`config.mk`:
```
export PLATFORM = asap7
export DESIGN_NAME = hnf_snp_ctrl
export DESIGN_NICKNAME = d
export VERILOG_FILES = /design/src/rtl/hnf_snp_ctrl.sv
export SDC_FILE = /design/constraint.sdc
export NUM_CORES = 1
export LEC_CHECK = 0
export ABC_AREA = 0
export BUFFER_PORTS_ARGS = -buffer_cell BUFx2_ASAP7_75t_R
export CORE_AREA = 1.2 1.2 12 12.2
export CORNER = TC
export CTS_BUF_LIST = BUFx8_ASAP7_75t_R
export CTS_CLUSTER_DIAMETER = 50
export DETAILED_ROUTE_END_ITERATION = 7
export DIE_AREA = 0 0 13.2 13.4
export GPL_TIMING_DRIVEN = 0
export PLACE_DENSITY = 0.82
export RECOVER_POWER = 25
export SLEW_MARGIN = 20
export SYNTH_ARGS = -nofsm -noshare
export SYNTH_HDL_FRONTEND = slang
export SYNTH_SLANG_ARGS = --single-unit
```
`constraint.sdc`:
```
# times in ps, capacitances in fF
create_clock -name clock -period 340 [get_ports clock]
set_input_delay 17 -clock clock [delete_from_list [all_inputs] [get_ports clock]]
set_output_delay 17 -clock clock [all_outputs]
set_load 1 [all_outputs]
```
`src/rtl/hnf_snp_ctrl.sv`:
```
// HN-F snoop controller: fans one CHI snoop out to each sharer except the requester, then gathers SnpResp.
// Optional build macro HNF_SNP_BROADCAST_EN: ignore req_sharers and snoop every RN-F except the requester.
package hnf_snp_pkg;
  localparam int ADDR_W = 48;
  localparam int TXN_W  = 12;
  localparam int NODE_W = 7;

  typedef struct packed {
    logic [6:0]        opcode;
    logic [ADDR_W-1:0] addr;
    logic [TXN_W-1:0]  txn_id;
    logic [NODE_W-1:0] src_id;
  } reqflit_t;

  typedef struct packed {
    logic [4:0]        opcode;
    logic [ADDR_W-1:0] addr;
    logic [TXN_W-1:0]  txn_id;
    logic [NODE_W-1:0] tgt_id;
  } snpflit_t;

  typedef struct packed {
    logic [4:0]        opcode;
    logic [NODE_W-1:0] src_id;
    logic [TXN_W-1:0]  txn_id;
    logic [2:0]        resp;
  } rspflit_t;

  localparam logic [6:0] REQ_READSHARED = 7'h01;
  localparam logic [6:0] REQ_READUNIQUE = 7'h07;
  localparam logic [4:0] SNP_SHARED     = 5'h01;
  localparam logic [4:0] SNP_UNIQUE     = 5'h07;
  localparam logic [4:0] RSP_SNPRESP    = 5'h01;
  // SnpRespData normally travels on DAT; its header is folded into this sink under a local code.
  localparam logic [4:0] RSP_SNPRESPDATA = 5'h1F;
  localparam int         RESP_PD_BIT     = 2;
endpackage

module hnf_snp_ctrl
  import hnf_snp_pkg::*;
#(
  parameter int NUM_RN     = 4,
  parameter int RN_ID_BASE = 0
) (
  input  logic              clock,
  input  logic              reset,
  input  logic              req_v,
  output logic              req_ready,
  input  reqflit_t          req_flit,
  input  logic [NUM_RN-1:0] req_sharers,
  output logic              txsnp_v,
  input  logic              txsnp_ready,
  output snpflit_t          txsnp_flit,
  input  logic              rxrsp_v,
  output logic              rxrsp_ready,
  input  rspflit_t          rxrsp_flit,
  output logic              done_v,
  output logic              done_dirty,
  output logic              done_err
);

  localparam int IDX_W = (NUM_RN > 1) ? $clog2(NUM_RN) : 1;

  typedef enum logic [1:0] {IDLE, SEND, WAIT, DONE} state_t;

  state_t            state, state_nxt;
  logic [NUM_RN-1:0] pending_q, pending_nxt;
  logic [NUM_RN-1:0] resp_pend_q, resp_pend_nxt;
  logic              dirty_q, dirty_nxt, err_q, err_nxt;
  logic [4:0]        snp_op_q;
  logic [ADDR_W-1:0] addr_q;
  logic [TXN_W-1:0]  txn_q;

  logic [NUM_RN-1:0] base_mask, accept_mask, send_bit, send_set, rsp_bit;
  logic [IDX_W-1:0]  send_idx;
  logic              accept, snd_hs, rsp_hs, rsp_ok;

  function automatic logic [NUM_RN-1:0] node_bit(input logic [NODE_W-1:0] id);
    node_bit = '0;
    for (int i = 0; i < NUM_RN; i++)
      if (int'(id) == RN_ID_BASE + i) node_bit[i] = 1'b1;
  endfunction

  function automatic logic [IDX_W-1:0] lowest_idx(input logic [NUM_RN-1:0] v);
    lowest_idx = '0;
    for (int i = NUM_RN - 1; i >= 0; i--)
      if (v[i]) lowest_idx = IDX_W'(i);
  endfunction

`ifdef HNF_SNP_BROADCAST_EN
  logic unused_sharers;
  assign unused_sharers = ^req_sharers;
  assign base_mask      = '1;
`else
  assign base_mask = req_sharers;
`endif

  assign accept_mask = base_mask & ~node_bit(req_flit.src_id);
  assign accept      = req_v && req_ready;

  assign send_idx = lowest_idx(pending_q);
  assign send_bit = pending_q & ~(pending_q - NUM_RN'(1));
  assign snd_hs   = (state == SEND) && txsnp_ready;
  assign send_set = snd_hs ? send_bit : '0;

  // A response may retire a snoop handshaking in the same cycle, so the send is folded in first.
  assign rsp_hs = rxrsp_v && rxrsp_ready;
  assign rsp_bit = node_bit(rxrsp_flit.src_id);
  assign rsp_ok  = ((rxrsp_flit.opcode == RSP_SNPRESP) || (rxrsp_flit.opcode == RSP_SNPRESPDATA))
                   && (rxrsp_flit.txn_id == txn_q)
                   && (|(rsp_bit & (resp_pend_q | send_set)));

  always_comb begin
    state_nxt     = state;
    pending_nxt   = pending_q;
    resp_pend_nxt = resp_pend_q;
    dirty_nxt     = dirty_q;
    err_nxt       = err_q;
    case (state)
      IDLE: begin
        if (accept) begin
          pending_nxt   = accept_mask;
          resp_pend_nxt = '0;
          dirty_nxt     = 1'b0;
          err_nxt       = 1'b0;
          state_nxt     = (accept_mask == '0) ? DONE : SEND;
        end
      end
      SEND, WAIT: begin
        if (snd_hs) pending_nxt = pending_q & ~send_bit;
        resp_pend_nxt = resp_pend_q | send_set;
        if (rsp_hs) begin
          if (rsp_ok) begin
            resp_pend_nxt = resp_pend_nxt & ~rsp_bit;
            if (rxrsp_flit.resp[RESP_PD_BIT]) dirty_nxt = 1'b1;
          end else begin
            err_nxt = 1'b1;
          end
        end
        if (pending_nxt == '0) state_nxt = (resp_pend_nxt == '0) ? DONE : WAIT;
      end
      DONE:    state_nxt = IDLE;
      default: state_nxt = IDLE;
    endcase
  end

  always_ff @(posedge clock) begin
    if (!reset) begin
      state       <= IDLE;
      pending_q   <= '0;
      resp_pend_q <= '0;
      dirty_q     <= 1'b0;
      err_q       <= 1'b0;
    end else begin
      state       <= state_nxt;
      pending_q   <= pending_nxt;
      resp_pend_q <= resp_pend_nxt;
      dirty_q     <= dirty_nxt;
      err_q       <= err_nxt;
    end
  end

  always_ff @(posedge clock) begin
    if (accept) begin
      snp_op_q <= (req_flit.opcode == REQ_READUNIQUE) ? SNP_UNIQUE : SNP_SHARED;
      addr_q   <= req_flit.addr;
      txn_q    <= req_flit.txn_id;
    end
  end

  assign req_ready   = (state == IDLE);
  assign rxrsp_ready = reset;
  assign txsnp_v     = (state == SEND);
  assign txsnp_flit  = '{opcode: snp_op_q, addr: addr_q, txn_id: txn_q,
                         tgt_id: NODE_W'(RN_ID_BASE + int'(send_idx))};
  assign done_v      = (state == DONE);
  assign done_dirty  = done_v && dirty_q;
  assign done_err    = done_v && err_q;

endmodule

```
==> results of run 1 <==
sequential cells by signal, indices dropped and copies added, names as in the netlist:
register     flops
pending_q        4
addr_q          48
txn_q           12
resp_pend_q      4
state            2
err_q            1
snp_op_q         1
dirty_q          1
area by class of cell:
class	instances	area, µm²
inverter	81	3.63
tie	8	0.350
fill	587	42.1
clock inverter	6	0.510
clock buffer	10	1.75
multi-input combinational	243	24.2
timing repair buffer	239	17.7
buffer	27	2.20
sequential	73	21.3
tap	80	2.33
synth_stat cells, drive strengths merged (2+ instances only):
library cell	n	area, µm²
OA211	4	0.467
AND2	66	5.77
OR2	4	0.379
INV	81	3.63
OAI21	6	0.700
NAND3	2	0.321
OR5	7	0.831
OA21	14	1.43
AO22	2	0.262
NAND2	11	0.962
AO32	2	0.233
AO21	68	5.95
NOR2	8	0.700
XNOR2	12	1.98
DFFHQN	73	21.3
AOI221	2	0.408
OA31	2	0.437
AOI21	3	0.350
BUF	27	2.23
AND3	9	0.787
OR3	8	0.714
OR4	7	0.714
cells by family (layout without fill, tap and decap cells):
logic type | count (synthesis) | after routing | share of synthesized area, %
DFF | 73 | 73 | 41.3
xor gates and xnor gates | 13 | 13 | 4.16
AOI/OAI and AO/OA | 105 | 105 | 20.5
and+or+nand+nor | 124 | 124 | 22.2
other | 2 | 8 | 0.170
buffers and inverters | 108 | 363 | 11.4
adders and majority gates | 1 | 1 | 0.255
power groups by stage:
stage | Clock, mW | Sequential [mW] | Combinational [mW]
2_1_floorplan | 0 | 0.511 | 0.393
3_3_place_gp | 0 | 0.515 | 0.573
3_5_place_dp | 0 | 0.516 | 0.580
4_1_cts | 0.209 | 0.506 | 0.587
5_1_grt | 0.217 | 0.510 | 0.639
6_report | 0.207 | 0.505 | 0.606
through the flow:
| step | hold slack, ps | cell area, µm² |
|---|---|---|
| final | 1.09 | 74.0 |
| after global routing | 0.0873 | 74.0 |
| after CTS | 0.0731 | 70.5 |
| after detailed placement | 44.5 | 67.0 |
| after global placement | 44.4 | 67.0 |
| after floorplan | 18.9 | 51.7 |
worst paths after layout:
path | from | to | slack (ps) | depth (start not counted)
worst max register to register | state[1] | state[0] | -4 | 9
worst min-delay path | req_flit[58] | addr_q[39] | 1 | 3
worst max-delay path | state[1] | state[0] | -4 | 9
worst min register to register | snp_op_q[1] | snp_op_q[1] | 51 | 1
per-layer routing:
layer | vias to the layer above | wire, µm | track usage [%]
M3 | 308 | 591 | 15.9
M6 | 0 | 0 | 0
M5 | 0 | 115 | 4.57
M1 | 1852 | - | -
M7 | - | 0 | 0
M2 | 2218 | 466 | 17.3
M4 | 110 | 128 | 3.73
worst max-delay path, stage by stage (launching register included):
cell and delay, ps:
DFFHQNx1_ASAP7_75t_R 55, BUFx12_ASAP7_75t_R 29, INVx5_ASAP7_75t_R 8, OR5x1_ASAP7_75t_R 53, NAND3x1_ASAP7_75t_R 24, AOI221x1_ASAP7_75t_R 43, OR3x2_ASAP7_75t_R 48, OR3x1_ASAP7_75t_R 32
AOI221x1_ASAP7_75t_R 17, OA21x2_ASAP7_75t_R 24
what timing repair did:
item / in CTS / in global routing
hold endpoints to repair: 18 / 31
gates resized for setup: 2 / 0
setup endpoints to repair: 1 / 1
setup buffers: 0 / 13
pin swaps: 8 / 8
gates cloned: 0 / 0
hold buffers: 18 / 31
==> metrics.json, run 1 <==
{
  "floorplan.die_area": {"value": 177, "unit": "µm²"},
  "track_usage": {"value": 8.41, "unit": "%"},
  "power.net_switching": {"value": 0.422, "unit": "mW"},
  "io_pins": {"value": 188},
  "count_of_cell_types_in_the_netlist": {"value": 38},
  "gr_overflow_total": {"value": 0},
  "commonest_non_fill_non_tap_cell_in_the_layout": {"value": "BUFx2_ASAP7_75t_R"},
  "synth-async-reset-ratio": {"value": 0, "unit": "%"},
  "final.setup.worst_slack": {"value": -4.18, "unit": "ps"},
  "skew": {"value": 3.34, "unit": "ps"},
  "grt_setup_unrepaired": {"value": "yes"},
  "post-route-period-util": {"value": 101, "unit": "%"},
  "synth-seq-cells": {"value": 73},
  "worstSkewPairLatency": {"value": 54, "unit": "ps"},
  "p_seq_share": {"value": 38.3, "unit": "%"},
  "relative_contribution_of_the_clock_network_to_total_power": {"value": 15.7, "unit": "%"},
  "drive_gt1_share": {"value": 56.6, "unit": "%"},
  "synth.yosys.warnings": {"value": 1},
  "via_total_after_detailed_routing": {"value": 4488},
  "critical_path.startpoint_type": {"value": "flip-flop"},
  "h-tree-depth": {"value": 3},
  "synth_cells": {"value": 426},
  "start_util": {"value": 44.4, "unit": "%"},
  "violations": {"value": "setup timing"},
  "drv.max_cap_violation_count": {"value": 0},
  "mappedNetlistArea": {"value": 51.5, "unit": "µm²"},
  "timing.critical_path.arrival": {"value": 387, "unit": "ps"},
  "die_height": {"value": 13.4, "unit": "µm"},
  "max-slew-margin-rel": {"value": 72.2, "unit": "%"},
  "fp.coreArea": {"value": 116, "unit": "µm²"},
  "worst-slew-pin-transition": {"value": 89.0, "unit": "ps"},
  "critical_path_class": {"value": "flip-flop to flip-flop"},
  "clock_transition_at_path_regs": {"value": 16, "unit": "ps"},
  "first_iter_violations": {"value": 92},
  "first_global_vias": {"value": 4328},
  "globalplace.congestion": {"value": 0.537},
  "share_of_synthesized_area_occupied_by_flip_flops_and_latches": {"value": 41.3, "unit": "%"},
  "drt_wl_total": {"value": 1300, "unit": "µm"},
  "placed_cells": {"value": 689},
  "p_total": {"value": 1.32, "unit": "mW"},
  "power_per_cell_area": {"value": 17800, "unit": "nW/µm²"},
  "drt-pass1-iter-count": {"value": 4},
  "antenna_left": {"value": 0},
  "clk_path_buf_depth": {"value": 2},
  "grt_max_degree": {"value": 14},
  "port_buffers": {"value": 177},
  "ir_worst_vdd": {"value": 11.4, "unit": "mV"},
  "diodes": {"value": 0},
  "timing.final.setup_violations": {"value": 1},
  "cts_tree": {"value": "built"},
  "number_of_remaining_drc_errors": {"value": 0},
  "holdCritPathClass": {"value": "primary input to flip-flop"},
  "post_drt_wl_per_cell": {"value": 1.70, "unit": "µm"},
  "leakage": {"value": 66.8, "unit": "nW"},
  "timing.setup.tns": {"value": -4.18, "unit": "ps"},
  "grt_first_pass_wirelength": {"value": 1970, "unit": "µm"},
  "fin_util": {"value": 63.8, "unit": "%"},
  "hold_viol_final": {"value": 0},
  "dp_hpwl": {"value": 1020, "unit": "µm"},
  "fin_nets": {"value": 792},
  "area_growth": {"value": 43.7, "unit": "%"},
  "maximum_net_fanout_on_the_critical_path": {"value": 7},
  "synth_flop_cell": {"value": "DFFHQNx1_ASAP7_75t_R"},
  "cts.sink_count": {"value": 73},
  "p_sw_share": {"value": 32.0, "unit": "%"},
  "place_ws": {"value": -10.6, "unit": "ps"},
  "non_filler_instances": {"value": 767},
  "synth.avg_cell_area": {"value": 0.121, "unit": "µm²"},
  "timing_max_transition_violations_final": {"value": 0},
  "power.combinational.fraction": {"value": 46.0, "unit": "%"},
  "die_outline_width": {"value": 13.2, "unit": "µm"},
  "clock_buffer_count_from_cts": {"value": 9},
  "status": {"value": "complete, but fails checks"},
  "most_frequent_cells_in_the_layout": {"value": "BUFx2_ASAP7_75t_R, INVx1_ASAP7_75t_R, DFFHQNx1_ASAP7_75t_R"},
  "cp-end-kind": {"value": "flip-flop"},
  "routed_via_density": {"value": 5.85},
  "max_freq": {"value": 2910, "unit": "MHz"},
  "p_int": {"value": 0.896, "unit": "mW"},
  "fp-row-count": {"value": 40},
  "final.min_clock_period": {"value": 344, "unit": "ps"},
  "timing.critical_path.required": {"value": 383, "unit": "ps"},
  "cts_root_buffer": {"value": "BUFx8_ASAP7_75t_R"}
}
Power figures use the tool's default switching activity.
==> inputs of run 2 (changes only) <==
--- a/config.mk
+++ b/config.mk
@@ -6,13 +6,13 @@
 export NUM_CORES = 1
 export LEC_CHECK = 0
 export ABC_AREA = 0
-export BUFFER_PORTS_ARGS = -buffer_cell BUFx2_ASAP7_75t_R
-export CORE_AREA = 1.2 1.2 12 12.2
+export BUFFER_PORTS_ARGS = -buffer_cell BUFx4_ASAP7_75t_R
+export CORE_AREA = 1.2 1.2 13.3 11.1
 export CORNER = TC
 export CTS_BUF_LIST = BUFx8_ASAP7_75t_R
 export CTS_CLUSTER_DIAMETER = 50
 export DETAILED_ROUTE_END_ITERATION = 7
-export DIE_AREA = 0 0 13.2 13.4
+export DIE_AREA = 0 0 14.5 12.3
 export GPL_TIMING_DRIVEN = 0
 export PLACE_DENSITY = 0.82
 export RECOVER_POWER = 25
==> run 2 against run 1 <==
Against the previous run: the flow now finishes without violations; sequential power barely moved; utilization fell by 0.067 points; final cell count fell by 8.3%; sequential cell count did not move; global-route usage rose by 0.39 points; register-to-register slack improved by 7 ps; highest routed layer unchanged.
==> metrics.json, run 2 (synthesized netlist as in run 1, its figures left out) <==
{
  "routed_via_density": {"value": 6.06},
  "fp.coreArea": {"value": 117, "unit": "µm²"},
  "via_total_after_detailed_routing": {"value": 4259},
  "grt_first_pass_wirelength": {"value": 2000, "unit": "µm"},
  "cts_tree": {"value": "built"},
  "clock_transition_at_path_regs": {"value": 16, "unit": "ps"},
  "worstSkewPairLatency": {"value": 53, "unit": "ps"},
  "fill_cells": {"value": 590},
  "gr_overflow_total": {"value": 0},
  "groute.layer.m2.usage": {"value": 17.5, "unit": "%"},
  "drive_gt1_share": {"value": 52.6, "unit": "%"},
  "skew": {"value": 2.70, "unit": "ps"},
  "p_total": {"value": 1.36, "unit": "mW"},
  "cts_root_buffer": {"value": "BUFx8_ASAP7_75t_R"},
  "antenna_left": {"value": 0},
  "dp_hpwl": {"value": 1050, "unit": "µm"},
  "drt_wl_total": {"value": 1280, "unit": "µm"},
  "timing_max_transition_violations_final": {"value": 0},
  "first_global_vias": {"value": 4250},
  "r2r_cells": {"value": 9},
  "registers_with_the_highest_flip_flop_counts": {"value": "addr_q (48), txn_q (12)"},
  "power_per_cell_area": {"value": 18300, "unit": "nW/µm²"},
  "wl_m4": {"value": 162, "unit": "µm"},
  "register_area": {"value": 21.3, "unit": "µm²"},
  "fp-row-count": {"value": 36},
  "slowest_cell_delay_on_critical_path": {"value": 56, "unit": "ps"},
  "max-slew-margin-rel": {"value": 72.9, "unit": "%"},
  "area_growth": {"value": 44.8, "unit": "%"},
  "registers.top_by_ff_count": {"value": "addr_q"},
  "crit_path_start": {"value": "state[1]"},
  "final.min_clock_period": {"value": 337, "unit": "ps"},
  "finish.instance_area": {"value": 74.5, "unit": "µm²"},
  "r2r_slack": {"value": 3, "unit": "ps"},
  "crit_path_end": {"value": "state[0]"},
  "cts.sink_count": {"value": 73},
  "m3_length": {"value": 539, "unit": "µm"},
  "critical_path_class": {"value": "flip-flop to flip-flop"},
  "status": {"value": "finished, final reports clean"},
  "post-route-period-util": {"value": 99.1, "unit": "%"},
  "critical_path.cell_chain": {"value": "BUFx12, INVx5, OR5x1, NAND3x1, AOI221x1, OR5x1, AO21x1, AOI221x1, OA21x2"},
  "drt-pass1-iter-count": {"value": 4},
  "holdCritPathClass": {"value": "primary input to flip-flop"},
  "floorplan.die_area": {"value": 178, "unit": "µm²"},
  "multiInputGateArea": {"value": 24.2, "unit": "µm²"},
  "die_outline_width": {"value": 14.5, "unit": "µm"},
  "groute.layer.m4.usage": {"value": 4.83, "unit": "%"},
  "port_buffers": {"value": 177},
  "timing.critical_path.arrival": {"value": 379, "unit": "ps"},
  "timing.final.setup_violations": {"value": 0},
  "max_freq": {"value": 2970, "unit": "MHz"},
  "first_iter_violations": {"value": 79},
  "drv.max_cap_violation_count": {"value": 0},
  "h-tree-depth": {"value": 3},
  "clk_path_buf_depth": {"value": 2},
  "cp-end-kind": {"value": "flip-flop"},
  "leakage": {"value": 71.2, "unit": "nW"},
  "flip_flop_count_of_the_largest_register_all_copies_and_words_added": {"value": 48},
  "worst_r2r_startpoint": {"value": "state[1]"},
  "postPlaceCellArea": {"value": 71.9, "unit": "µm²"},
  "hold_viol_final": {"value": 0},
  "regToRegEndpoint": {"value": "state[0]"},
  "globalplace.congestion": {"value": 0.543},
  "critPathSlowestCell": {"value": "OR5x1_ASAP7_75t_R"},
  "gr-usage-m3": {"value": 16.2, "unit": "%"},
  "commonest_non_fill_non_tap_cell_in_the_layout": {"value": "BUFx4_ASAP7_75t_R"},
  "grt_max_degree": {"value": 13},
  "maximum_net_fanout_on_the_critical_path": {"value": 10},
  "diodes": {"value": 0},
  "io_pins": {"value": 188},
  "number_of_remaining_drc_errors": {"value": 0},
  "start_util": {"value": 44.0, "unit": "%"},
  "die_height": {"value": 12.3, "unit": "µm"},
  "busiest_layer": {"value": "M2"},
  "wl_m2": {"value": 458, "unit": "µm"},
  "track_usage": {"value": 8.80, "unit": "%"},
  "ir_worst_vdd": {"value": 4.83, "unit": "mV"},
  "grt_setup_unrepaired": {"value": "yes"},
  "most_frequent_cells_in_the_layout": {"value": "BUFx4_ASAP7_75t_R, INVx1_ASAP7_75t_R, DFFHQNx1_ASAP7_75t_R"},
  "timing.critical_path.required": {"value": 382, "unit": "ps"},
  "post_drt_wl_per_cell": {"value": 1.82, "unit": "µm"},
  "clock_buffer_count_from_cts": {"value": 9},
  "worst-slew-pin-transition": {"value": 86.6, "unit": "ps"},
  "critical_path.startpoint_type": {"value": "flip-flop"},
  "fin_nets": {"value": 736}
}
-- run 2: cell types whose count changed in the layout (fill, tap and decap cells not counted) --
| cell | previous run | this run |
|---|---|---|
| BUFx2_ASAP7_75t_R | 251 | 27 |
| BUFx4_ASAP7_75t_R | 0 | 177 |
| INVx1_ASAP7_75t_R | 79 | 80 |
| BUFx3_ASAP7_75t_R | 12 | 4 |
| INVx5_ASAP7_75t_R | 3 | 2 |
| INVx3_ASAP7_75t_R | 2 | 1 |
| INVx2_ASAP7_75t_R | 1 | 3 |
| INVx4_ASAP7_75t_R | 2 | 1 |
| BUFx6f_ASAP7_75t_R | 2 | 1 |
-- run 2: metal layers --
metal	up-vias	share of wire, %
M5	0	9.4
M4	129	13
M3	323	42
M1	1738	-
M7	-	0
M6	0	0
M2	2069	36
-- run 2: worst min path at each step --
stage,start,endpoint,depth (start not counted)
floorplan,reset,dirty_q,1
global placement,reset,err_q,2
detailed placement,reset,err_q,2
CTS,req_flit[68],snp_op_q[1],4
global route,req_flit[68],snp_op_q[1],4
finish,req_flit[68],snp_op_q[1],4
-- run 2: through the flow --
stage | util, % | setup slack, ps | hold slack (ps) | setup TNS (ps) | std cells
floorplan | - | 4.93 | 18.9 | 0 | 432
global placement | 61.4 | -6.87 | 48.5 | -6.87 | 681
detailed placement | 61.4 | -11.4 | 49.0 | -11.4 | 681
CTS | 63.5 | 1.23 | 3.30 | 0 | 701
global route | 63.7 | -7.39 | 3.73 | -7.39 | 703
finish | 63.7 | 3.16 | 4.45 | 0 | 703
-- run 2: layout make-up --
class / instances / share of cell area, %
plain buffers: 27 / 2.95
clock buffers: 10 / 2.35
clock inverters: 6 / 0.548
multi-input cells: 243 / 32.5
repair buffers: 183 / 24.9
inverters: 81 / 4.87
well taps: 72 / 2.82
flip-flops and latches: 73 / 28.6
tie cells: 8 / 0.469
-- run 2: timing repair --
action,CTS,global route
gates resized for setup,1,1
setup endpoints to repair,1,1
setup buffers,2,2
pin swaps,6,6
hold endpoints to repair,3,0
hold buffers,2,0
-- run 2: critical path: cells and delay by family, from the launching register on --
family / cells / cell delay (ps)
AOI/OAI and AO/OA: 4 / 100
buffers and inverters: 2 / 39
DFF: 1 / 54
and+or+nand+nor: 3 / 130
-- run 2: report_power, final --
group	leakage [nW]	switching [mW]	internal, mW
Clock	2.80	0.0932	0.105
Combinational	51.7	0.270	0.389
Sequential	16.7	0.0459	0.460
==> inputs of run 3 (changes only) <==
--- a/config.mk
+++ b/config.mk
@@ -7,12 +7,12 @@
 export LEC_CHECK = 0
 export ABC_AREA = 0
 export BUFFER_PORTS_ARGS = -buffer_cell BUFx4_ASAP7_75t_R
-export CORE_AREA = 1.2 1.2 13.3 11.1
+export CORE_AREA = 1.2 1.2 12 12.2
 export CORNER = TC
 export CTS_BUF_LIST = BUFx8_ASAP7_75t_R
 export CTS_CLUSTER_DIAMETER = 50
 export DETAILED_ROUTE_END_ITERATION = 7
-export DIE_AREA = 0 0 14.5 12.3
+export DIE_AREA = 0 0 13.2 13.4
 export GPL_TIMING_DRIVEN = 0
 export PLACE_DENSITY = 0.82
 export RECOVER_POWER = 25
==> run 3 against run 2 <==
Against the previous run: first-iteration DRC count is 32% lower; global-route usage is 0.29 points lower; utilization is 1.2 points higher; via count is 1.0% higher; largest cell class unchanged; largest power group unchanged; highest routed layer unchanged.
==> metrics.json, run 3 (synthesized netlist as in run 1, its figures left out) <==
{
  "status": {"value": "finished, final reports clean"},
  "die_outline_width": {"value": 13.2, "unit": "µm"},
  "floorplan.die_area": {"value": 177, "unit": "µm²"},
  "timing.final.setup_violations": {"value": 0},
  "fp-row-count": {"value": 40},
  "io_pins": {"value": 188},
  "globalplace.congestion": {"value": 0.531},
  "die_height": {"value": 13.4, "unit": "µm"},
  "first_global_vias": {"value": 4241},
  "hold_viol_final": {"value": 0},
  "final.setup.worst_slack": {"value": 5.88, "unit": "ps"},
  "dp_hpwl": {"value": 1030, "unit": "µm"},
  "diodes": {"value": 0},
  "cts_root_buffer": {"value": "BUFx8_ASAP7_75t_R"},
  "place_ws": {"value": -9.72, "unit": "ps"},
  "grt_setup_unrepaired": {"value": "yes"},
  "critical_path.startpoint_type": {"value": "flip-flop"},
  "cts_tree": {"value": "built"},
  "drive_gt1_share": {"value": 53.0, "unit": "%"},
  "start_util": {"value": 44.4, "unit": "%"},
  "most_frequent_cells_in_the_layout": {"value": "BUFx4_ASAP7_75t_R, INVx1_ASAP7_75t_R, DFFHQNx1_ASAP7_75t_R"},
  "port_buffers": {"value": 177},
  "critical_path_class": {"value": "flip-flop to flip-flop"},
  "post_drt_wl_per_cell": {"value": 1.74, "unit": "µm"},
  "gr_overflow_total": {"value": 0},
  "cts.sink_count": {"value": 73},
  "holdCritPathClass": {"value": "primary input to flip-flop"},
  "worstSkewPairLatency": {"value": 54, "unit": "ps"},
  "maximum_net_fanout_on_the_critical_path": {"value": 5},
  "clk_path_buf_depth": {"value": 2},
  "first_iter_violations": {"value": 54},
  "worst_hold_margin": {"value": 3.81, "unit": "ps"},
  "fin_nets": {"value": 741},
  "placed_cells": {"value": 689},
  "routed_via_density": {"value": 6.01},
  "skew": {"value": 3.95, "unit": "ps"},
  "post-route-period-util": {"value": 98.3, "unit": "%"},
  "registers.top_by_ff_count": {"value": "addr_q"},
  "drt-pass1-iter-count": {"value": 3},
  "flip_flop_count_of_the_largest_register_all_copies_and_words_added": {"value": 48},
  "final.min_clock_period": {"value": 334, "unit": "ps"},
  "timing.critical_path.arrival": {"value": 377, "unit": "ps"},
  "antenna_left": {"value": 0},
  "ir_worst_vdd": {"value": 9.75, "unit": "mV"},
  "grt_max_degree": {"value": 14},
  "drv.max_cap_violation_count": {"value": 0},
  "area_growth": {"value": 46.4, "unit": "%"},
  "leakage": {"value": 71.9, "unit": "nW"},
  "max_freq": {"value": 2990, "unit": "MHz"},
  "via_total_after_detailed_routing": {"value": 4302},
  "cp-end-kind": {"value": "flip-flop"},
  "power_per_cell_area": {"value": 18100, "unit": "nW/µm²"},
  "worst-slew-pin-transition": {"value": 92.8, "unit": "ps"},
  "number_of_remaining_drc_errors": {"value": 0},
  "grt_first_pass_wirelength": {"value": 1980, "unit": "µm"},
  "track_usage": {"value": 8.52, "unit": "%"},
  "commonest_non_fill_non_tap_cell_in_the_layout": {"value": "BUFx4_ASAP7_75t_R"},
  "non_filler_instances": {"value": 716},
  "registers_with_the_highest_flip_flop_counts": {"value": "addr_q (48), txn_q (12)"},
  "drt_wl_total": {"value": 1250, "unit": "µm"},
  "fp.coreArea": {"value": 116, "unit": "µm²"},
  "max-slew-margin-rel": {"value": 71.0, "unit": "%"},
  "clock_transition_at_path_regs": {"value": 17, "unit": "ps"},
  "timing_max_transition_violations_final": {"value": 0},
  "clock_buffer_count_from_cts": {"value": 9},
  "timing.critical_path.required": {"value": 383, "unit": "ps"},
  "h-tree-depth": {"value": 3}
}
==> run 3: area by class of cell <==
class                      count  area (µm²)
clock buffer                   9        1.57
clock inverter                 7       0.744
sequential                    73        21.3
multi-input combinational    243        24.2
tie                            8       0.350
tap                           80        2.33
timing repair buffer         188        19.0
buffer                        27        2.20
fill                         650        40.7
inverter                      81        3.63
==> run 3: path summary, 6_finish.rpt <==
kind,startpoint,end,slack [ps],depth (start not counted)
min reg2reg,snp_op_q[1],snp_op_q[1],51,1
max reg2reg,pending_q[1],state[0],6,8
min,req_flit[68],snp_op_q[1],4,4
max,pending_q[1],state[0],6,8
==> run 3: what timing repair did <==
item,in CTS,in global routing
pin swaps,8,4
hold endpoints to repair,3,0
setup buffers,7,2
gates resized for setup,1,0
setup endpoints to repair,1,1
hold buffers,2,0
==> run 3: report_power, final <==
part           leakage [nW]  internal (mW)  switching (mW)
Combinational          52.5          0.395           0.271
Sequential             16.7          0.459          0.0446
Clock                  2.73         0.0981          0.0979
==> run 3: worst max-delay path, cell delays in order, from the launching register on <==
cell and delay, ps:
DFFHQNx1_ASAP7_75t_R 68, NAND2x1_ASAP7_75t_R 20, OR5x2_ASAP7_75t_R 63, AOI211x1_ASAP7_75t_R 18, AOI221x1_ASAP7_75t_R 33, OR3x2_ASAP7_75t_R 49
OR3x1_ASAP7_75t_R 32, AOI221x1_ASAP7_75t_R 16, OA21x2_ASAP7_75t_R 24
==> run 3: metal layers <==
layer	GRT usage [%]	wire [µm]	vias up
M1	-	-	1748
M2	17.2	459	2126
M3	16.3	549	302
M4	3.89	125	126
M5	4.45	114	0
M6	0	0	0
M7	0	0	-
==> run 3: through the flow <==
stage          setup TNS [ps]  utilization, %  area, µm²  power (mW)
3_5_place_dp            -9.72            62.2       72.1        1.18
4_1_cts                     0            64.8       75.2        1.38
2_1_floorplan               0               -       51.7       0.904
3_3_place_gp            -8.74            62.2       72.1        1.17
5_1_grt                 -3.74            64.9       75.4        1.42
6_report                    0            64.9       75.4        1.37
